Note: the PDK is modified. The flow below ran on ASAP7 with modified .lib files, in which the cells' delays, pin capacitances and power were randomly rescaled. The results are therefore not those of the original ASAP7. The other PDK files (.lef, .gds, wire RC) are unchanged.

**config.mk**
```make
export PLATFORM = asap7
export DESIGN_NAME = display_source_sequencer
export DESIGN_NICKNAME = d
export VERILOG_FILES = /design/src/rtl/disp_pkg.sv /design/src/rtl/dwell_timer.sv /design/src/rtl/display_source_sequencer.sv
export SDC_FILE = /design/constraint.sdc
export NUM_CORES = 1
export LEC_CHECK = 0
export ABC_AREA = 1
export ABC_CLOCK_PERIOD_IN_PS = 370
export BUFFER_PORTS_ARGS = -buffer_cell BUFx2_ASAP7_75t_R
export CAP_MARGIN = 20
export CORE_ASPECT_RATIO = 2
export CORE_UTILIZATION = 50
export CORNER = TC
export CTS_BUF_LIST = BUFx16f_ASAP7_75t_R
export DETAILED_ROUTE_END_ITERATION = 10
export PLACE_DENSITY_LB_ADDON = 0.15
export REMOVE_ABC_BUFFERS = 1
export SETUP_SLACK_MARGIN = 30.0
export SLEW_MARGIN = 20
export SYNTH_ARGS = -nofsm -noshare
export SYNTH_HDL_FRONTEND = slang
export SYNTH_HIERARCHICAL = 1
export SYNTH_MINIMUM_KEEP_SIZE = 0
export SYNTH_SLANG_ARGS = --single-unit
export TC_NLDM_LIB_FILES = /design/modified/asap7sc7p5t_AO_RVT_TT_nldm_211120.lib /design/modified/asap7sc7p5t_INVBUF_RVT_TT_nldm_220122.lib /design/modified/asap7sc7p5t_OA_RVT_TT_nldm_211120.lib /design/modified/asap7sc7p5t_SIMPLE_RVT_TT_nldm_211120.lib /design/modified/asap7sc7p5t_SEQ_RVT_TT_nldm_220123.lib
```
**constraint.sdc**
```tcl
# times in ps, capacitances in fF
create_clock -name i_clk -period 370 [get_ports i_clk]
set_input_delay 18.5 -clock i_clk [delete_from_list [all_inputs] [get_ports i_clk]]
set_output_delay 18.5 -clock i_clk [all_outputs]
set_load 2 [all_outputs]
```
**src/rtl/disp_pkg.sv**
```systemverilog
// Shared types and constants for the display source sequencer.
// Covers the select-source tags, default geometry and the well-known channel indices.
package disp_pkg;

  typedef enum logic [1:0] {
    SRC_NONE = 2'd0,
    SRC_LOAD = 2'd1,
    SRC_STEP = 2'd2,
    SRC_AUTO = 2'd3
  } sel_src_e;

  localparam int DEF_NUM_CH = 13;
  localparam int DEF_DATA_W = 16;
  localparam int DEF_DP_W   = 4;

  localparam int CH_PWM_SCALED  = 4;
  localparam int CH_R2R_SCALED  = 7;
  localparam int CH_XADC_SCALED = 10;
  localparam int CH_SAR         = 11;

  // Counter width for a modulus, never narrower than one bit.
  function automatic int cnt_width(input int modulus);
    if (modulus > 1) begin
      return $clog2(modulus);
    end else begin
      return 1;
    end
  endfunction

endpackage

```
**src/rtl/dwell_timer.sv**
```systemverilog
// Auto-scan dwell counter: counts 0..DWELL_CYCLES-1 while enabled and flags the last count.
// Clear wins over counting so any manual select event restarts the dwell window.
module dwell_timer
  import disp_pkg::*;
#(
  parameter int DWELL_CYCLES = 100_000_000,
  parameter int CNT_W        = cnt_width(DWELL_CYCLES)
) (
  input  logic i_clk,
  input  logic i_reset,
  input  logic i_clr,
  input  logic i_en,
  output logic o_tc
);

  localparam logic [CNT_W-1:0] LP_LAST = CNT_W'(DWELL_CYCLES - 1);
  localparam logic [CNT_W-1:0] LP_ONE  = CNT_W'(1);
  localparam logic [CNT_W-1:0] LP_ZERO = {CNT_W{1'b0}};

  logic [CNT_W-1:0] r_count;
  logic             w_tc;

  assign w_tc = i_en && (r_count == LP_LAST);
  assign o_tc = w_tc;

  // Dwell count register; wraps to zero on the terminal count.
  always_ff @(posedge i_clk) begin
    if (i_reset || i_clr) begin
      r_count <= LP_ZERO;
    end else if (w_tc) begin
      r_count <= LP_ZERO;
    end else if (i_en) begin
      r_count <= r_count + LP_ONE;
    end else begin
      r_count <= r_count;
    end
  end

endmodule

```
**src/rtl/display_source_sequencer.sv**
```systemverilog
// Registered channel selector for the display driver: load/step/auto-scan select,
// per-channel decimal-point mask, sample-and-hold output with freeze.
module display_source_sequencer
  import disp_pkg::*;
#(
  parameter int NUM_CH       = DEF_NUM_CH,
  parameter int DATA_W       = DEF_DATA_W,
  parameter int DP_W         = DEF_DP_W,
  parameter int DWELL_CYCLES = 100_000_000,
  parameter int SEL_W        = $clog2(NUM_CH)
) (
  input  logic                     i_clk,
  input  logic                     i_reset,
  input  logic                     i_mode_auto,
  input  logic                     i_step_up,
  input  logic                     i_step_dn,
  input  logic                     i_sel_load,
  input  logic [SEL_W-1:0]         i_sel_direct,
  input  logic                     i_freeze,
  input  logic [NUM_CH*DATA_W-1:0] i_ch_data,
  input  logic [NUM_CH-1:0]        i_ch_valid,
  input  logic [NUM_CH*DP_W-1:0]   i_dp_mask,
  output logic [DATA_W-1:0]        o_out,
  output logic [DP_W-1:0]          o_decimal_pt,
  output logic [SEL_W-1:0]         o_cur_sel,
  output logic                     o_out_valid,
  output logic                     o_sel_changed,
  output logic                     o_sel_err
);

  localparam logic [SEL_W-1:0] LP_SEL_ZERO = {SEL_W{1'b0}};
  localparam logic [SEL_W-1:0] LP_SEL_ONE  = SEL_W'(1);
  localparam logic [SEL_W-1:0] LP_SEL_LAST = SEL_W'(NUM_CH - 1);
  localparam logic [SEL_W:0]   LP_NUM_CH_X = (SEL_W + 1)'(NUM_CH);

  logic [SEL_W-1:0]  r_cur_sel;
  logic              r_sel_changed;
  logic              r_sel_err;
  logic              r_freeze_d;
  logic              r_out_valid;
  logic [DATA_W-1:0] r_out;
  logic [DP_W-1:0]   r_decimal_pt;

  sel_src_e          w_src;
  logic              w_tc;
  logic              w_manual;
  logic              w_load_ok;
  logic [SEL_W-1:0]  w_sel_inc;
  logic [SEL_W-1:0]  w_sel_dec;
  logic [SEL_W-1:0]  w_next_sel;
  logic [DATA_W-1:0] w_data;
  logic [DP_W-1:0]   w_dp;
  logic              w_valid;
  logic              w_recapture;

  assign w_manual  = i_sel_load | (i_step_up ^ i_step_dn);
  assign w_load_ok = ({1'b0, i_sel_direct} < LP_NUM_CH_X);
  assign w_sel_inc = (r_cur_sel == LP_SEL_LAST) ? LP_SEL_ZERO : (r_cur_sel + LP_SEL_ONE);
  assign w_sel_dec = (r_cur_sel == LP_SEL_ZERO) ? LP_SEL_LAST : (r_cur_sel - LP_SEL_ONE);

  // Dwell is held at zero in manual mode, so entering auto always starts a fresh window.
  dwell_timer #(
    .DWELL_CYCLES (DWELL_CYCLES)
  ) u_dwell (
    .i_clk   (i_clk),
    .i_reset (i_reset),
    .i_clr   (w_manual | ~i_mode_auto),
    .i_en    (i_mode_auto),
    .o_tc    (w_tc)
  );

  // Select-source arbitration: load, then a lone step, then the auto terminal count.
  always_comb begin
    w_src = SRC_NONE;
    if (i_sel_load) begin
      w_src = SRC_LOAD;
    end else if (i_step_up ^ i_step_dn) begin
      w_src = SRC_STEP;
    end else if (w_tc) begin
      w_src = SRC_AUTO;
    end else begin
      w_src = SRC_NONE;
    end
  end

  // Next channel index for the winning source.
  always_comb begin
    w_next_sel = r_cur_sel;
    case (w_src)
      SRC_LOAD: w_next_sel = w_load_ok ? i_sel_direct : r_cur_sel;
      SRC_STEP: w_next_sel = i_step_up ? w_sel_inc : w_sel_dec;
      SRC_AUTO: w_next_sel = w_sel_inc;
      default:  w_next_sel = r_cur_sel;
    endcase
  end

  // One-hot AND-OR mux of the active channel's data, mask and strobe.
  always_comb begin
    w_data  = {DATA_W{1'b0}};
    w_dp    = {DP_W{1'b0}};
    w_valid = 1'b0;
    for (int k = 0; k < NUM_CH; k++) begin
      w_data  = w_data  | (i_ch_data[k*DATA_W +: DATA_W] & {DATA_W{r_cur_sel == SEL_W'(k)}});
      w_dp    = w_dp    | (i_dp_mask[k*DP_W +: DP_W]     & {DP_W{r_cur_sel == SEL_W'(k)}});
      w_valid = w_valid | (i_ch_valid[k] & (r_cur_sel == SEL_W'(k)));
    end
  end

  // A fresh selection or a freeze release forces a capture regardless of the strobe.
  assign w_recapture = r_sel_changed | r_freeze_d;

  // Selection state and capture registers.
  always_ff @(posedge i_clk) begin
    if (i_reset) begin
      r_cur_sel     <= LP_SEL_ZERO;
      r_sel_changed <= 1'b0;
      r_sel_err     <= 1'b0;
      r_freeze_d    <= 1'b0;
      r_out_valid   <= 1'b0;
      r_out         <= {DATA_W{1'b0}};
      r_decimal_pt  <= {DP_W{1'b0}};
    end else begin
      r_cur_sel     <= w_next_sel;
      r_sel_changed <= (w_next_sel != r_cur_sel);
      r_sel_err     <= i_sel_load & ~w_load_ok;
      r_freeze_d    <= i_freeze;
      if (!i_freeze) begin
        r_decimal_pt <= w_dp;
        if (w_recapture || w_valid) begin
          r_out       <= w_data;
          r_out_valid <= 1'b1;
        end
      end
    end
  end

  assign o_out         = r_out;
  assign o_decimal_pt  = r_decimal_pt;
  assign o_cur_sel     = r_cur_sel;
  assign o_out_valid   = r_out_valid;
  assign o_sel_changed = r_sel_changed;
  assign o_sel_err     = r_sel_err;

endmodule

```
**asap7_excerpts/config.mk**
```make
# Excerpt of asap7/config.mk
# A value set with ?= is a default, which the design's own settings replace.
export DONT_USE_CELLS          = *x1p*_ASAP7* *xp*_ASAP7*
export DONT_USE_CELLS          += SDF* ICG*
export MIN_ROUTING_LAYER       ?= M2
export MIN_CLK_ROUTING_LAYER   ?= M4
export MAX_ROUTING_LAYER       ?= M7
```
**asap7_excerpts/tech.lef**
```lef
# Excerpt of asap7/lef/asap7_tech_1x_201209.lef
LAYER M1
  TYPE ROUTING ;
  DIRECTION VERTICAL ;
  PITCH 0.036 ;
  WIDTH 0.018 ;
END M1
LAYER M2
  TYPE ROUTING ;
  DIRECTION HORIZONTAL ;
  WIDTH 0.018 ;
  PITCH 0.045 0.036 ;
END M2
LAYER M3
  TYPE ROUTING ;
  DIRECTION VERTICAL ;
  PITCH 0.036 ;
  WIDTH 0.018 ;
END M3
LAYER M4
  TYPE ROUTING ;
  DIRECTION HORIZONTAL ;
  PITCH 0.048 ;
  WIDTH 0.024 ;
END M4
LAYER M5
  TYPE ROUTING ;
  DIRECTION VERTICAL ;
  PITCH 0.048 ;
  WIDTH 0.024 ;
END M5
LAYER M6
  TYPE ROUTING ;
  DIRECTION HORIZONTAL ;
  PITCH 0.064 ;
  WIDTH 0.032 ;
END M6
LAYER M7
  TYPE ROUTING ;
  DIRECTION VERTICAL ;
  PITCH 0.064 ;
  WIDTH 0.032 ;
  TYPE ROUTING ;
  DIRECTION VERTICAL ;
END M7
# Excerpt of asap7/lef/asap7sc7p5t_28_R_1x_220121a.lef
SITE asap7sc7p5t
  CLASS CORE ;
  SIZE 0.054 BY 0.270 ;
END asap7sc7p5t
```
**asap7_excerpts/setRC.tcl**
```tcl
# Excerpt of asap7/setRC.tcl
# kohm/um and fF/um, for estimates until the routed wires are extracted.
set_layer_rc -layer M2 -resistance 4.62311E-02 -capacitance 1.84542E-01
set_layer_rc -layer M3 -resistance 3.63251E-02 -capacitance 1.53955E-01
set_layer_rc -layer M4 -resistance 2.03083E-02 -capacitance 1.89434E-01
set_layer_rc -layer M5 -resistance 1.93005E-02 -capacitance 1.71593E-01
set_layer_rc -layer M6 -resistance 1.18619E-02 -capacitance 1.76146E-01
set_layer_rc -layer M7 -resistance 1.25311E-02 -capacitance 1.47030E-01
set_wire_rc -signal -resistance 3.23151E-02 -capacitance 1.73323E-01
set_wire_rc -clock -resistance 5.13971E-02 -capacitance 1.44549E-01
```
**asap7_excerpts/modified/cells.lib**
```liberty
/* modified .lib (not the original values) */
/* An excerpt, not the whole library; the values are the modified ones that the flow read. Cells:
   for some kinds of gate, the type with the most total area after synthesis (run 1). It also covers
   part of the worst setup path after synthesis (run 1). Some of that path's arcs have their delay
   table, with only the index points near the path's slews and loads. Where several tables fit an
   arc's edges, the slowest sets its delay; tables that set no delay on this path are left out. The
   other tables are samples, cut to their first index points. All files have the units and
   conditions of the first. Everything else is left out. */
/* /design/modified/asap7sc7p5t_AO_RVT_TT_nldm_211120.lib (modified) */
library (asap7sc7p5t_AO_RVT_TT_nldm_211120) {
  delay_model : table_lookup;
  capacitive_load_unit (1,ff);
  leakage_power_unit : "1pW";
  time_unit : "1ps";
  voltage_unit : "1V";
  nom_voltage : 0.7;
  lu_table_template (delay_template_7x7_x1) {
    variable_1 : input_net_transition;
    variable_2 : total_output_net_capacitance;
  }
  power_lut_template (power_template_7x7_x1) {
    variable_1 : input_transition_time;
    variable_2 : total_output_net_capacitance;
  }
  cell (AOI22x1_ASAP7_75t_R) {
    area : 0.1458;
    leakage_power () {
      value : 213.374;
    }
    pin (Y) {
      direction : output;
      function : "(!A1 * !B1) + (!A1 * !B2) + (!A2 * !B1) + (!A2 * !B2)";
      timing () {
        related_pin : "A1";
        timing_sense : negative_unate;
        timing_type : combinational;
        cell_rise (delay_template_7x7_x1) {
          index_1 ("5, 10, 20");
          index_2 ("0.72, 1.44, 2.88");
          values ( \
            "12.3884, 15.3862, 21.2862", \
            "14.0058, 16.9307, 22.8465", \
            "17.4383, 20.384, 26.3339" \
          );
        }
      }
      internal_power () {
        related_pin : "B2";
        when : "(!A1 * !A2 * B1)";
        rise_power (power_template_7x7_x1) {
          index_1 ("5, 10");
          index_2 ("0.72, 1.44");
          values ( \
            "0.296066, 0.298859", \
            "0.290369, 0.293826" \
          );
        }
      }
    }
    pin (A1) {
      direction : input;
      capacitance : 0.974838;
    }
    pin (A2) {
      direction : input;
      capacitance : 1.09698;
    }
    pin (B1) {
      direction : input;
      capacitance : 0.889484;
    }
    pin (B2) {
      direction : input;
      capacitance : 1.02043;
    }
  }
}
/* /design/modified/asap7sc7p5t_INVBUF_RVT_TT_nldm_220122.lib (modified) */
library (asap7sc7p5t_INVBUF_RVT_TT_nldm_211120) {
  lu_table_template (delay_template_7x7_x1) {
    variable_1 : input_net_transition;
    variable_2 : total_output_net_capacitance;
  }
  cell (BUFx6f_ASAP7_75t_R) {
    area : 0.1458;
    leakage_power () {
      value : 871.749;
    }
    pin (Y) {
      direction : output;
      function : "A";
      timing () {
        related_pin : "A";
        timing_sense : positive_unate;
        timing_type : combinational;
        cell_rise (delay_template_7x7_x1) {
          index_1 ("5, 10");
          index_2 ("2.88, 5.76");
          values ( \
            "11.898, 13.8594", \
            "13.3001, 15.2575" \
          );
        }
      }
    }
    pin (A) {
      direction : input;
      capacitance : 0.974325;
    }
  }
  cell (INVx1_ASAP7_75t_R) {
    area : 0.04374;
    leakage_power () {
      value : 69.576;
    }
    pin (Y) {
      direction : output;
      function : "!A";
    }
    pin (A) {
      direction : input;
      capacitance : 0.483544;
    }
  }
  cell (INVx2_ASAP7_75t_R) {
    area : 0.05832;
    pin (Y) {
      direction : output;
      function : "!A";
      timing () {
        related_pin : "A";
        timing_sense : negative_unate;
        timing_type : combinational;
        cell_rise (delay_template_7x7_x1) {
          index_1 ("10, 20, 40, 80");
          index_2 ("1.44, 2.88");
          values ( \
            "8.19656, 11.0755", \
            "10.96, 14.671", \
            "14.7202, 19.8827", \
            "19.8247, 26.9702" \
          );
        }
      }
    }
    pin (A) {
      direction : input;
      capacitance : 0.930392;
    }
  }
}
/* /design/modified/asap7sc7p5t_OA_RVT_TT_nldm_211120.lib (modified) */
library (asap7sc7p5t_OA_RVT_TT_nldm_211120) {
  lu_table_template (delay_template_7x7_x1) {
    variable_1 : input_net_transition;
    variable_2 : total_output_net_capacitance;
  }
  cell (OAI21x1_ASAP7_75t_R) {
    area : 0.11664;
    leakage_power () {
      value : 235.343;
    }
    pin (Y) {
      direction : output;
      function : "(!A1 * !A2) + (!B)";
      timing () {
        related_pin : "B";
        timing_sense : negative_unate;
        timing_type : combinational;
        when : "(!A1 * A2)";
        cell_fall (delay_template_7x7_x1) {
          index_1 ("10, 20, 40");
          index_2 ("0.72, 1.44");
          values ( \
            "9.32464, 11.2884", \
            "11.7971, 14.256", \
            "15.1796, 18.4713" \
          );
        }
      }
    }
    pin (A1) {
      direction : input;
      capacitance : 1.07903;
    }
    pin (A2) {
      direction : input;
      capacitance : 0.923922;
    }
    pin (B) {
      direction : input;
      capacitance : 1.21317;
    }
  }
}
/* /design/modified/asap7sc7p5t_SIMPLE_RVT_TT_nldm_211120.lib (modified) */
library (asap7sc7p5t_SIMPLE_RVT_TT_nldm_211120) {
  lu_table_template (delay_template_7x7_x1) {
    variable_1 : input_net_transition;
    variable_2 : total_output_net_capacitance;
  }
  power_lut_template (power_template_7x7_x1) {
    variable_1 : input_transition_time;
    variable_2 : total_output_net_capacitance;
  }
  cell (AND4x1_ASAP7_75t_R) {
    area : 0.10206;
    leakage_power () {
      value : 182.413;
    }
    pin (Y) {
      direction : output;
      function : "(A * B * C * D)";
    }
    pin (A) {
      direction : input;
      capacitance : 0.529212;
    }
    pin (B) {
      direction : input;
      capacitance : 0.491744;
    }
    pin (C) {
      direction : input;
      capacitance : 0.488881;
    }
    pin (D) {
      direction : input;
      capacitance : 0.505323;
    }
  }
  cell (AND5x1_ASAP7_75t_R) {
    area : 0.11664;
    pin (Y) {
      direction : output;
      function : "(A * B * C * D * E)";
      timing () {
        related_pin : "A";
        timing_sense : positive_unate;
        timing_type : combinational;
        cell_rise (delay_template_7x7_x1) {
          index_1 ("5, 10");
          index_2 ("5.76, 11.52, 23.04");
          values ( \
            "40.7474, 58.1612, 91.9561", \
            "41.5687, 58.9722, 92.7967" \
          );
        }
      }
    }
    pin (A) {
      direction : input;
      capacitance : 0.458754;
    }
    pin (B) {
      direction : input;
      capacitance : 0.416219;
    }
    pin (C) {
      direction : input;
      capacitance : 0.415393;
    }
    pin (D) {
      direction : input;
      capacitance : 0.416674;
    }
    pin (E) {
      direction : input;
      capacitance : 0.449471;
    }
  }
  cell (NAND2x1_ASAP7_75t_R) {
    area : 0.08748;
    leakage_power () {
      value : 161.487;
    }
    pin (Y) {
      direction : output;
      function : "(!A) + (!B)";
      timing () {
        related_pin : "A";
        timing_sense : negative_unate;
        timing_type : combinational;
        cell_rise (delay_template_7x7_x1) {
          index_1 ("5, 10, 20, 40");
          index_2 ("0.72, 1.44");
          values ( \
            "9.33939, 12.0072", \
            "10.8833, 13.6386", \
            "14.1756, 16.879", \
            "19.1983, 22.7883" \
          );
        }
      }
      timing () {
        related_pin : "B";
        timing_sense : negative_unate;
        timing_type : combinational;
        cell_fall (delay_template_7x7_x1) {
          index_1 ("10, 20");
          index_2 ("0.72, 1.44");
          values ( \
            "7.32936, 9.24705", \
            "9.19422, 11.7979" \
          );
        }
      }
      internal_power () {
        related_pin : "B";
        rise_power (power_template_7x7_x1) {
          index_1 ("5, 10");
          index_2 ("0.72, 1.44");
          values ( \
            "0.160933, 0.167335", \
            "0.154602, 0.159617" \
          );
        }
      }
    }
    pin (A) {
      direction : input;
      capacitance : 0.693128;
    }
    pin (B) {
      direction : input;
      capacitance : 0.693232;
    }
  }
  cell (NOR2x1_ASAP7_75t_R) {
    area : 0.08748;
    leakage_power () {
      value : 166.587;
    }
    pin (Y) {
      direction : output;
      function : "(!A * !B)";
    }
    pin (A) {
      direction : input;
      capacitance : 1.04141;
    }
    pin (B) {
      direction : input;
      capacitance : 1.05787;
    }
  }
  cell (NOR3x1_ASAP7_75t_R) {
    area : 0.16038;
    pin (Y) {
      direction : output;
      function : "(!A * !B * !C)";
      timing () {
        related_pin : "A";
        timing_sense : negative_unate;
        timing_type : combinational;
        cell_fall (delay_template_7x7_x1) {
          index_1 ("5, 10, 20");
          index_2 ("0.72, 1.44, 2.88");
          values ( \
            "6.60685, 8.59043, 12.3531", \
            "7.88803, 9.80125, 13.5923", \
            "10.0651, 12.408, 16.2503" \
          );
        }
      }
    }
    pin (A) {
      direction : input;
      capacitance : 1.36847;
    }
    pin (B) {
      direction : input;
      capacitance : 1.32934;
    }
    pin (C) {
      direction : input;
      capacitance : 1.28461;
    }
  }
  cell (OR2x2_ASAP7_75t_R) {
    area : 0.08748;
    leakage_power () {
      value : 313.889;
    }
    pin (Y) {
      direction : output;
      function : "(A) + (B)";
      timing () {
        related_pin : "A";
        timing_sense : positive_unate;
        timing_type : combinational;
        cell_rise (delay_template_7x7_x1) {
          index_1 ("5, 10");
          index_2 ("1.44, 2.88");
          values ( \
            "22.2412, 26.2967", \
            "24.3619, 28.4366" \
          );
        }
      }
    }
    pin (A) {
      direction : input;
      capacitance : 0.364836;
    }
    pin (B) {
      direction : input;
      capacitance : 0.37495;
    }
  }
  cell (XOR2x2_ASAP7_75t_R) {
    area : 0.16038;
    leakage_power () {
      value : 600.63;
    }
    pin (Y) {
      direction : output;
      function : "(A * !B) + (!A * B)";
      timing () {
        related_pin : "A";
        timing_sense : positive_unate;
        timing_type : combinational;
        when : "!B";
        cell_rise (delay_template_7x7_x1) {
          index_1 ("5, 10, 20");
          index_2 ("1.44, 2.88");
          values ( \
            "17.6939, 20.6948", \
            "18.6205, 21.6193", \
            "20.3386, 23.3234" \
          );
        }
      }
    }
    pin (A) {
      direction : input;
      capacitance : 0.810337;
    }
    pin (B) {
      direction : input;
      capacitance : 0.855387;
    }
  }
}
/* /design/modified/asap7sc7p5t_SEQ_RVT_TT_nldm_220123.lib (modified) */
library (asap7sc7p5t_SEQ_RVT_TT_nldm_220123) {
  lu_table_template (delay_template_7x7) {
    variable_1 : input_net_transition;
    variable_2 : total_output_net_capacitance;
  }
  power_lut_template (passive_power_template_7x1) {
    variable_1 : input_transition_time;
  }
  cell (DFFHQNx1_ASAP7_75t_R) {
    area : 0.2916;
    leakage_power () {
      value : 562.856;
    }
    pin (QN) {
      direction : output;
      function : "IQN";
      timing () {
        related_pin : "CLK";
        timing_sense : non_unate;
        timing_type : rising_edge;
        cell_fall (delay_template_7x7) {
          index_1 ("5, 10");
          index_2 ("2.88, 5.76");
          values ( \
            "37.1353, 44.9639", \
            "38.2304, 46.0592" \
          );
        }
      }
    }
    pin (CLK) {
      direction : input;
      capacitance : 0.398778;
      internal_power () {
        when : "(!D * !QN)";
        fall_power (passive_power_template_7x1) {
          index_1 ("5, 10, 20");
          values ( \
            "0.344302, 0.342243, 0.338704" \
          );
        }
      }
    }
    pin (D) {
      direction : input;
      capacitance : 0.46941;
    }
    ff (IQN,IQNN) {
      clocked_on : "CLK";
      next_state : "!D";
    }
  }
}
```
Results with the modified .lib:
==> Word-level counts from Yosys, hierarchy flattened <==
Cells that the tools add are included.
{ "classes": {"add_sub_neg": 3, "multipliers": 0, "div": 0, "n_lt_le_gt_ge": 1, "eq_ne": 17, "shifts": 0, "muxes": 8, "bitwise_logic": 83, "n_reduce_logical": 6} }
{ "ops": {"columns": ["cell", "n"], "rows": [
  ["16-bit AND", 13],
  ["16-bit OR", 12],
  ["4-bit AND", 13],
  ["4-bit OR", 12],
  ["27-bit by 1-bit adder with 27-bit output, second input constant", 1],
  ["27-bit == test, second input constant", 1],
  ["4-bit == test, second input constant", 5],
  ["4-bit by 3-bit == test with 1-bit output, second input constant", 4],
  ["4-bit 2-to-1 mux", 4],
  ["1-bit OR", 15],
  ["1-bit AND", 14],
  ["4-bit one-hot mux with 3 select lines", 1],
  ["4-bit by 2-bit == test with 1-bit output, second input constant", 2],
  ["2-bit 2-to-1 mux", 3],
  ["4-bit by 1-bit adder with 4-bit output, second input constant", 1],
  ["2-bit == test, second input constant", 2],
  ["4-bit by 1-bit == test with 1-bit output, second input constant", 1],
  ["4-bit zero test", 1],
  ["4-bit < comparator, second input constant", 1],
  ["4-bit inequality test", 1],
  ["4-bit by 1-bit subtractor with 4-bit output, second input constant", 1],
  ["1-bit NOT", 3],
  ["2-bit by 1-bit == test with 1-bit output, second input constant", 1],
  ["1-bit logical OR", 2],
  ["4 further kinds", 4]
]} }
{ "totals": {"ff_bits": 55, "latchBits": 0, "ram_bits": 0, "mem_bits_ro": 0, "inputBits": 284, "out_inout_bits": 27, "wordCells": 126, "n_memories": 0} }

==> Logic depth before layout (Yosys ltp) <==
Gate-level depths: netlist (run 1).
{ "logic_depth": {"depth_word": 16, "depth_mapped": 13, "mapped_depth_nobuf": 13} }

==> By module <==
The synthesis (run 1) kept the hierarchy.
{ "modules_own_cells": {"columns": ["module", "instances", "cells_each", "area_per_inst_um2", "seq_area_each_um2"], "rows": [
  ["display_source_sequencer", 1, 575, 64.458, 8.165],
  ["dwell_timer", 1, 233, 29.758, 7.873]
]} }

==> Worst setup path before layout (run 1) <==
OpenSTA, ideal clock, no wires.
{ "synth_timing": {"path_type": "flip-flop to flip-flop", "from": "register u_dwell.r_count[18]", "to": "register r_sel_changed, in the netlist o_sel_changed", "setup_ps": 10.6, "arrival_time_ps": 231.3, "t_required_ps": 359.4, "path_slack_ps": 128.1, "path_stages_with_launch": 14, "path_buffers": 0, "period_less_slack_ps": 241.9, "cell_sequence": "DFFHQNx1 INVx2 NAND2x1 NOR2x1 AND2x2 AND5x1 INVx1 NAND3x1 INVx1 OAI21x1 OAI21x1 NAND2x1 NOR3x1 NOR2x1"} }
{ "synth_via": {"elab_chain_cells": 8, "elab_cells_between_ends": 10, "cone_classes": "5 x eq/ne; 4 x mux; 1 x reduce/logical"} }
{ "synth_rtl": {"columns": ["element", "line_no", "rtl"], "rows": [
  ["from (decl)", "dwell_timer.sv:20", "logic [CNT_W-1:0] r_count;"],
  ["from (signal assigned)", "dwell_timer.sv:33", "r_count <= r_count + LP_ONE;"],
  ["from (signal assigned)", "dwell_timer.sv:35", "r_count <= r_count;"],
  ["27-bit == test (*)", "dwell_timer.sv:23", "assign w_tc = i_en && (r_count == LP_LAST);"],
  ["1-bit logical AND (*)", "dwell_timer.sv:23", null],
  ["net w_tc", "display_source_sequencer.sv:45", "logic w_tc;"],
  ["2-bit 2-to-1 mux (*)", "display_source_sequencer.sv:79", "end else if (w_tc) begin"],
  ["2-bit 2-to-1 mux (*)", "display_source_sequencer.sv:77", "end else if (i_step_up ^ i_step_dn) begin"],
  ["2-bit 2-to-1 mux (*)", "display_source_sequencer.sv:75", "if (i_sel_load) begin"],
  ["2-bit == test or 2-bit by 1-bit == test with 1-bit output (tied branches)", "display_source_sequencer.sv:89", "case (w_src)"],
  ["4-bit one-hot mux with 3 select lines (*)", "display_source_sequencer.sv:89", null],
  ["4-bit inequality test (*)", "display_source_sequencer.sv:124", "r_sel_changed <= (w_next_sel != r_cur_sel);"],
  ["to (signal assigned)", "display_source_sequencer.sv:124", null],
  ["to (decl)", "display_source_sequencer.sv:37", "logic r_sel_changed;"]
]} }
Mark *: on every way through the listed nets, which the timed path passes. The rest lies on a longest branch.
A chain may end at the register's enable or synchronous reset.

==> Final worst setup path (run 1) <==
{ "layout_timing": {"from": "register r_cur_sel[3], in the netlist o_cur_sel[3]", "to": "register r_out[10], in the netlist o_out[10]"} }
{ "layout_via": {"elab_chain_cells": 16, "elab_cells_between_ends": 65, "cone_classes": "12 x eq/ne; 50 x bitwise; 3 x reduce/logical"} }
{ "layout_rtl": {"columns": ["element", "line_no", "rtl"], "rows": [
  ["from (decl)", "display_source_sequencer.sv:36", "logic [SEL_W-1:0] r_cur_sel;"],
  ["from (signal assigned)", "display_source_sequencer.sv:123", "r_cur_sel <= w_next_sel;"],
  ["4-bit by 1-bit == test with 1-bit output or 4-bit zero test (tied branches)", "display_source_sequencer.sv:103, display_source_sequencer.sv:105", null],
  ["1-bit AND", "display_source_sequencer.sv:105", "w_valid = w_valid | (i_ch_valid[k] & (r_cur_sel == SEL_W'(k)));"],
  ["1-bit OR (12 in a row)", "display_source_sequencer.sv:105", null],
  ["1-bit logical OR", "display_source_sequencer.sv:129", "if (w_recapture || w_valid) begin"],
  ["2-bit AND reduction (no line)", null, null],
  ["to (signal assigned)", "display_source_sequencer.sv:120", "r_out <= {DATA_W{1'b0}};"],
  ["to (signal assigned)", "display_source_sequencer.sv:130", "r_out <= w_data;"],
  ["to (decl)", "display_source_sequencer.sv:41", "logic [DATA_W-1:0] r_out;"]
]} }
Several ways; a longest one is shown, not always the timed one.

==> Use of the excerpt's cells after synthesis (run 1) <==
{ "synth_cells_by_type": {"columns": ["cell", "n", "total_area_um2"], "rows": [
  ["NAND2x1", 219, 19.158],
  ["DFFHQNx1", 55, 16.038],
  ["AOI22x1", 55, 8.019],
  ["NOR2x1", 78, 6.823],
  ["AND4x1", 43, 4.389],
  ["OAI21x1", 35, 4.082],
  ["INVx1", 55, 2.406],
  ["XOR2x2", 10, 1.604],
  ["BUFx6f", 10, 1.458],
  ["NOR3x1", 8, 1.283],
  ["AND5x1", 4, 0.467],
  ["INVx2", 3, 0.175],
  ["OR2x2", 2, 0.175],
  ["other types (24)", 231, 28.139],
  ["total", 808, 94.216]
]} }

==> Slew, load and delay along the worst setup path after synthesis (run 1) <==
OpenSTA, ideal clock, no wires.
{ "synth_launch": {"path_type": "flip-flop to flip-flop", "launch_clk_at_ps": 0.0} }
{ "synth_arcs": {"columns": ["cell", "arc", "edges", "input_slew_ps", "output_load_fF", "cell_delay_ps"], "rows": [
  ["DFFHQNx1", "CLK to QN", "rise to fall", 0.0, 3.03, 36.4],
  ["INVx2", "A to Y", "fall to rise", 22.6, 2.12, 13.3],
  ["NAND2x1", "B to Y", "rise to fall", 14.9, 1.06, 9.3],
  ["NOR2x1", "B to Y", "fall to rise", 11.2, 1.16, 9.2],
  ["AND2x2", "B to Y", "rise to rise", 11.8, 0.46, 14.2],
  ["AND5x1", "A to Y", "rise to rise", 5.7, 2.51, 31.0],
  ["INVx1", "A to Y", "rise to fall", 23.5, 0.80, 11.0],
  ["NAND3x1", "C to Y", "fall to rise", 11.5, 3.30, 24.5],
  ["INVx1", "A to Y", "rise to fall", 38.0, 2.39, 21.5],
  ["OAI21x1", "A1 to Y", "fall to rise", 24.2, 1.21, 17.2],
  ["OAI21x1", "B to Y", "rise to fall", 20.5, 0.67, 11.7],
  ["NAND2x1", "A to Y", "fall to rise", 12.3, 1.37, 14.1],
  ["NOR3x1", "A to Y", "rise to fall", 17.4, 1.06, 10.5],
  ["NOR2x1", "B to Y", "fall to rise", 13.5, 0.47, 7.3]
]} }
{ "synth_path_end": {"arrival_time_ps": 231.3, "t_required_ps": 359.4, "path_slack_ps": 128.1} }

Results with the modified .lib:
==> flow_metrics.tcl, run 1 <==
set metrics [dict create \
    cts_sinks 55 \
    diodes 0 \
    ctsHoldBuffers 0 \
    die_h_um 21.41 \
    fin_cells 1240 \
    p_leak_nw 201.8 \
    dr_wl_m4_um 415 \
    cts_buffers 5 \
    dpl_cell_area_um2 117.3 \
    track_usage 0.1413 \
    overflow 0 \
    synth_warnings 33 \
    m2_length_um 757 \
    dp_hpwl_um 2526 \
    drc 0 \
    fp.dieW_um 11.71 \
    die-area_um2 250.6 \
    r2r-start "o_cur_sel[3]$_SDFF_PP0_" \
    r2r_end "o_out[10]$_SDFFE_PP0P_" \
    power.density_mw_per_mm2 4509 \
    synth_cell_types 37 \
    maxCapViolCount 0 \
    worst-setup-path-type "reg2reg" \
    max_freq_ghz 3.630 \
    grt_pass1_vias 8394 \
    rows 71 \
    hold_start "i_sel_load" \
    period_share 0.7446 \
    setup_slack_ps 94.51 \
    seq_area_frac_synth 0.1702 \
    area_delta_synth_final_pct 26.76 \
    io_buffers 310 \
    holdPathEnd "o_sel_err$_SDFF_PP0_" \
    grt_max_degree 34 \
    grt_pass1_wl_um 4351 \
    drt_iter0_drc 59 \
    worstPathArrival_ps 300 \
    cts-root-buf "BUFx16f" \
    core_um2 185.3 \
    finalPower_mw 0.5384 \
    start_util 0.5085 \
    ir_drop_v 0.003246 \
    ant_nets 0 \
    avgViaCountPerCell 6.592 \
    cts_tree "done" \
    cts_buffer_depth 2 \
    hold_viol 0 \
    nets 1381 \
    tns_ps 0 \
    clk_pin_slew_ps 11 \
    ys_ff_latch 55 \
    dr_total_vias 8174 \
    reg2reg_depth 11 \
    postCtsSetupBuffers 0 \
    worstSkewPairLatency_ps 34 \
    timing.slew.headroom 0.5311 \
    pin_count 311 \
    worstHoldPathCells 2 \
    syn_area_per_cell_um2 0.1166 \
    rsz0062_at_grt "no" \
    synth.cell_area_um2 94.22 \
    design_area_um2 119.4 \
    wl_m3_um 1523 \
    tightest_slew_ps 150.0 \
    critPathLaunchType "flip-flop" \
    cts_resized 0 \
    slew_viol_final 0 \
    post-route-min-period_ps 275.5 \
    dr.pass1.iters 4 \
    ys_async_sr_fraction 0 \
    fin_skew_ps 2.774 \
    worstSetupEndpointType "flip-flop" \
    cp_data_required_time_ps 395 \
    layout-drive-gt1-share 0.4171 \
    totalWireLength_um 2901 \
    htree_levels 2 \
    gp_congestion 0.6333 \
    wl_per_cell_um 2.340 \
    synth_ff_type "DFFHQNx1" \
    syn_inst 808 \
    place_ws_ps 96.90 \
    reg2reg_slack_ps 95 \
    setup_viol 0 \
    min_path_type "in2reg" \
    cp_max_fo 33 \
    status "completed" \
    post-place-cells 1232 \
]
[sequential cells by signal, indices dropped and copies added (netlist names)]
register         count
o_out               16
u_dwell/r_count     27
r_freeze_d           1
o_decimal_pt         4
o_cur_sel            4
o_sel_changed        1
o_out_valid          1
o_sel_err            1
[metrics by stage]
stage,hold WS (ps),util
2_1_floorplan,16.75,-
3_3_place_gp,35.77,0.6331
3_5_place_dp,35.82,0.6331
4_1_cts,9.486,0.6445
5_1_grt,8.815,0.6445
6_report,10.40,0.6445
[report_power, final]
part | internal, mW | switching [mW] | total (mW)
clock network | 0.0954 | 0.0666 | 0.162
registers | 0.117 | 0.0116 | 0.129
logic | 0.107 | 0.140 | 0.248
[worst max-delay path by stage]
| stage | from | to |
|---|---|---|
| after floorplan | o_cur_sel[3]$_SDFF_PP0_ | o_out[10]$_SDFFE_PP0P_ |
| after global placement | o_cur_sel[3]$_SDFF_PP0_ | o_out[11]$_SDFFE_PP0P_ |
| after detailed placement | o_cur_sel[3]$_SDFF_PP0_ | o_out[11]$_SDFFE_PP0P_ |
| after CTS | o_cur_sel[1]$_SDFF_PP0_ | o_out[8]$_SDFFE_PP0P_ |
| after global routing | o_cur_sel[0]$_SDFF_PP0_ | o_out[2]$_SDFFE_PP0P_ |
| final | o_cur_sel[3]$_SDFF_PP0_ | o_out[10]$_SDFFE_PP0P_ |
[critical path, cell delays in order, from the launching register on]
cell,delay (ps)
DFFHQNx1,68
INVx6,20
NOR2x1,19
AND2x2,19
NAND2x1,7
NAND2x1,10
NOR2x1,10
NAND3x1,18
OAI21x1,11
BUFx3,37
AND2x2,28
NOR2x2,7
[cell usage after synthesis, types with 3 or more instances]
cell type	number	area share
XNOR2x2	6	0.010
INVx1	55	0.026
INVx2	3	0.0019
NAND2x1	219	0.20
NOR3x2	5	0.015
BUFx6f	10	0.015
NAND2x2	12	0.019
NOR2x2	25	0.039
AND2x2	42	0.039
AND3x1	41	0.038
BUFx4f	4	0.0050
AOI221x1	5	0.011
AO21x1	5	0.0046
AOI21x1	12	0.015
NOR3x1	8	0.014
AND4x1	43	0.047
XOR2x2	10	0.017
OAI21x1	35	0.043
AOI22x1	55	0.085
OA21x2	5	0.0054
BUFx12f	4	0.011
AND3x4	6	0.013
DFFHQNx1	55	0.17
BUFx2	14	0.011
BUFx3	11	0.010
NOR2x1	78	0.072
AND5x1	4	0.0050
NAND3x1	22	0.037
[cells in the final DEF, fill, tap and decap left out, drive strengths merged]
cell,netlist,final
NOR2,103,103
BUF,43,330
AO21,5,5
AND5,4,4
OR2,2,2
NOR3,13,13
XOR2,10,10
INV,63,65
AOI22,55,55
OA21,5,5
AND3,49,49
NAND2,231,231
OAI21,35,35
CKINVDC,0,1
XNOR2,6,6
AOI211,2,2
AOI21,12,12
AND2,44,44
NAND3,22,22
OR3,1,1
AND4,43,43
AOI221,5,5
DFFHQN,55,55
[cell families after synthesis]
logic type,Yosys count,share of synthesized area
AO/OA/AOI/OAI,119,0.1679
XOR/XNOR,16,0.02724
buffers and inverters,106,0.08542
flip-flops,55,0.1702
AND/OR/NAND/NOR,512,0.5492
[metal layers]
| metal | vias to the layer above | GRT usage |
|---|---|---|
| M1 | 3259 | - |
| M2 | 4171 | 0.2116 |
| M3 | 588 | 0.3181 |
| M4 | 154 | 0.09329 |
| M5 | 2 | 0.06268 |
| M6 | 0 | 0 |
| M7 | - | 0 |
[area by class of cell]
cell class,instances,area (um2)
clock buffer,5,1.604
sequential,55,16.04
clock inverter,3,0.5103
tap,142,4.141
inverter,63,3.091
multi-input combinational,647,70.13
fill,1138,65.87
timing repair buffer,325,23.91
Note: power is estimated with default switching activity, not from simulation.
==> run 2, diff against run 1 <==
--- a/config.mk
+++ b/config.mk
@@ -6,7 +6,7 @@
 export NUM_CORES = 1
 export LEC_CHECK = 0
 export ABC_AREA = 1
-export ABC_CLOCK_PERIOD_IN_PS = 370
+export ABC_CLOCK_PERIOD_IN_PS = 280
 export BUFFER_PORTS_ARGS = -buffer_cell BUFx2_ASAP7_75t_R
 export CAP_MARGIN = 20
 export CORE_ASPECT_RATIO = 2
==> constraint.sdc (replaced) <==
# times in ps, capacitances in fF
create_clock -name i_clk -period 280 [get_ports i_clk]
set_input_delay 14 -clock i_clk [delete_from_list [all_inputs] [get_ports i_clk]]
set_output_delay 14 -clock i_clk [all_outputs]
set_load 2 [all_outputs]
Results with the modified .lib:
==> flow_metrics.tcl, run 2 (synthesized netlist as in run 1, its figures left out) <==
set metrics [dict create \
    die-area_um2 250.6 \
    dpl_cell_area_um2 118.3 \
    dp_hpwl_um 2524 \
    worstSkewPairLatency_ps 33 \
    p_seq_frac 0.236 \
    r2r-start "o_cur_sel[3]$_SDFF_PP0_" \
    fin_hold_ws_ps 6.058 \
    cts_buffer_depth 2 \
    rows 71 \
    dr_total_vias 8198 \
    regMostFlops "u_dwell/r_count" \
    hold_viol 0 \
    p_int_mw 0.4265 \
    tns_ps 0 \
    dr.pass1.iters 4 \
    grt_pass1_vias 8387 \
    core_um2 185.3 \
    cts-root-buf "BUFx16f" \
    area_delta_synth_final_pct 28.35 \
    maxCapViolCount 0 \
    final_common_cell "BUFx2" \
    overflow 0 \
    final_cell_mix "310 x BUFx2, 218 x NAND2x1, 78 x NOR2x1" \
    grt_pass1_wl_um 4310 \
    die_h_um 21.41 \
    comb_power_share 0.478 \
    drt_iter0_drc 91 \
    status "completed" \
    rsz0062_at_grt "no" \
    clkPwrFrac 0.286 \
    grt_max_degree 34 \
    layout-drive-gt1-share 0.4331 \
    setup_viol 0 \
    final_util 0.6526 \
    fin_skew_ps 2.210 \
    largest_reg_flops 27 \
    design_area_um2 120.9 \
    worst-setup-path-type "reg2reg" \
    nets 1396 \
    timing.slew.headroom 0.6946 \
    pin_count 311 \
    io_buffers 310 \
    max_freq_ghz 4.124 \
    min_path_type "in2reg" \
    drc 0 \
    htree_levels 2 \
    cp_max_fo 19 \
    avgViaCountPerCell 6.532 \
    ir_drop_v 0.003979 \
    p_switching_mw 0.2800 \
    critPathLaunchType "flip-flop" \
    worstSetupEndpointType "flip-flop" \
    post-route-min-period_ps 242.5 \
    clk_pin_slew_ps 10 \
    reg2reg_slack_ps 38 \
    ant_nets 0 \
    worstPathArrival_ps 272 \
    netSwitchingFraction 0.3962 \
    period_share 0.8660 \
    track_usage 0.1400 \
    fp.dieW_um 11.71 \
    ctsHoldBuffers 0 \
    cts_buffers 5 \
    cts_sinks 55 \
    wl_per_cell_um 2.312 \
    tightest_slew_ps 97.72 \
    cp_data_required_time_ps 310 \
    p_leak_nw 208.3 \
    gp_congestion 0.6467 \
    power.density_mw_per_mm2 5844 \
    critPathLaunch "o_cur_sel[3]$_SDFF_PP0_" \
    totalWireLength_um 2901 \
    slew_viol_final 0 \
    start_util 0.5085 \
    hold_start "i_sel_load" \
    diodes 0 \
    cts_tree "done" \
]
-- run 2: cell count changes in the layout (fill, tap and decap cells not counted), moves of 2 or more --
| cell | previous run | this run |
|---|---|---|
| DFFHQNx2 | 0 | 3 |
| BUFx4f | 0 | 3 |
| INVx1 | 55 | 51 |
| BUFx6f | 0 | 2 |
| INVx2 | 3 | 8 |
| DFFHQNx1 | 55 | 52 |
| BUFx3 | 15 | 25 |
-- run 2: path summary, 6_finish.rpt --
kind | end | cells past startpoint
worst max-delay path | o_out[2]$_SDFFE_PP0P_ | 9
worst min-delay path | o_sel_err$_SDFF_PP0_ | 2
worst max register to register | o_out[2]$_SDFFE_PP0P_ | 9
worst min register to register | o_out_valid$_SDFFE_PP0P_ | 1
-- run 2: final cells by class --
type / count / area, um2
Sequential cell: 55 / 16.08
Tap cell: 142 / 4.141
Multi-Input combinational cell: 647 / 70.32
Fill cell: 1126 / 64.37
Inverter: 63 / 3.149
Clock buffer: 5 / 1.604
Clock inverter: 3 / 0.2041
Timing Repair Buffer: 340 / 25.43
-- run 2: critical path, stage by stage (launching register included) --
cell      delay [ps]
DFFHQNx2          52
INVx6             16
NOR2x1            17
AND2x2            20
BUFx3             26
AOI22x1           29
AND4x1            25
NAND2x1           10
OAI21x1           19
NOR2x2             9
-- run 2: stage by stage --
step                total power, mW  std cells  setup WS, ps
floorplan                    0.3708        765        -87.17
global placement             0.5016       1242         21.75
detailed placement           0.5033       1242         18.96
CTS                          0.7070       1250         30.07
global route                 0.7343       1255         30.69
finish                       0.7067       1255         37.51
-- run 2: repair_timing --
item | CTS | global route
pin swaps | 0 | 6
setup buffers | 0 | 5
gates resized for setup | 3 | 9
gates cloned | 0 | 0
endpoints found under the setup margin | 1 | 14
-- run 2: power groups by stage --
stage               sequential (mW)  combinational [mW]  clock, mW
floorplan                     0.171               0.200          0
global placement              0.169               0.332          0
detailed placement            0.169               0.334          0
CTS                           0.167               0.335      0.205
global route                  0.168               0.354      0.213
finish                        0.167               0.338      0.202
-- run 2: metal layers --
layer / GRT usage / up-vias / routed length [um]
M7: 0 / - / 0
M6: 0.002831 / 6 / 5
M5: 0.06816 / 4 / 225
M4: 0.09104 / 164 / 433
M3: 0.3117 / 612 / 1499
M2: 0.2080 / 4124 / 737
M1: - / 3288 / -
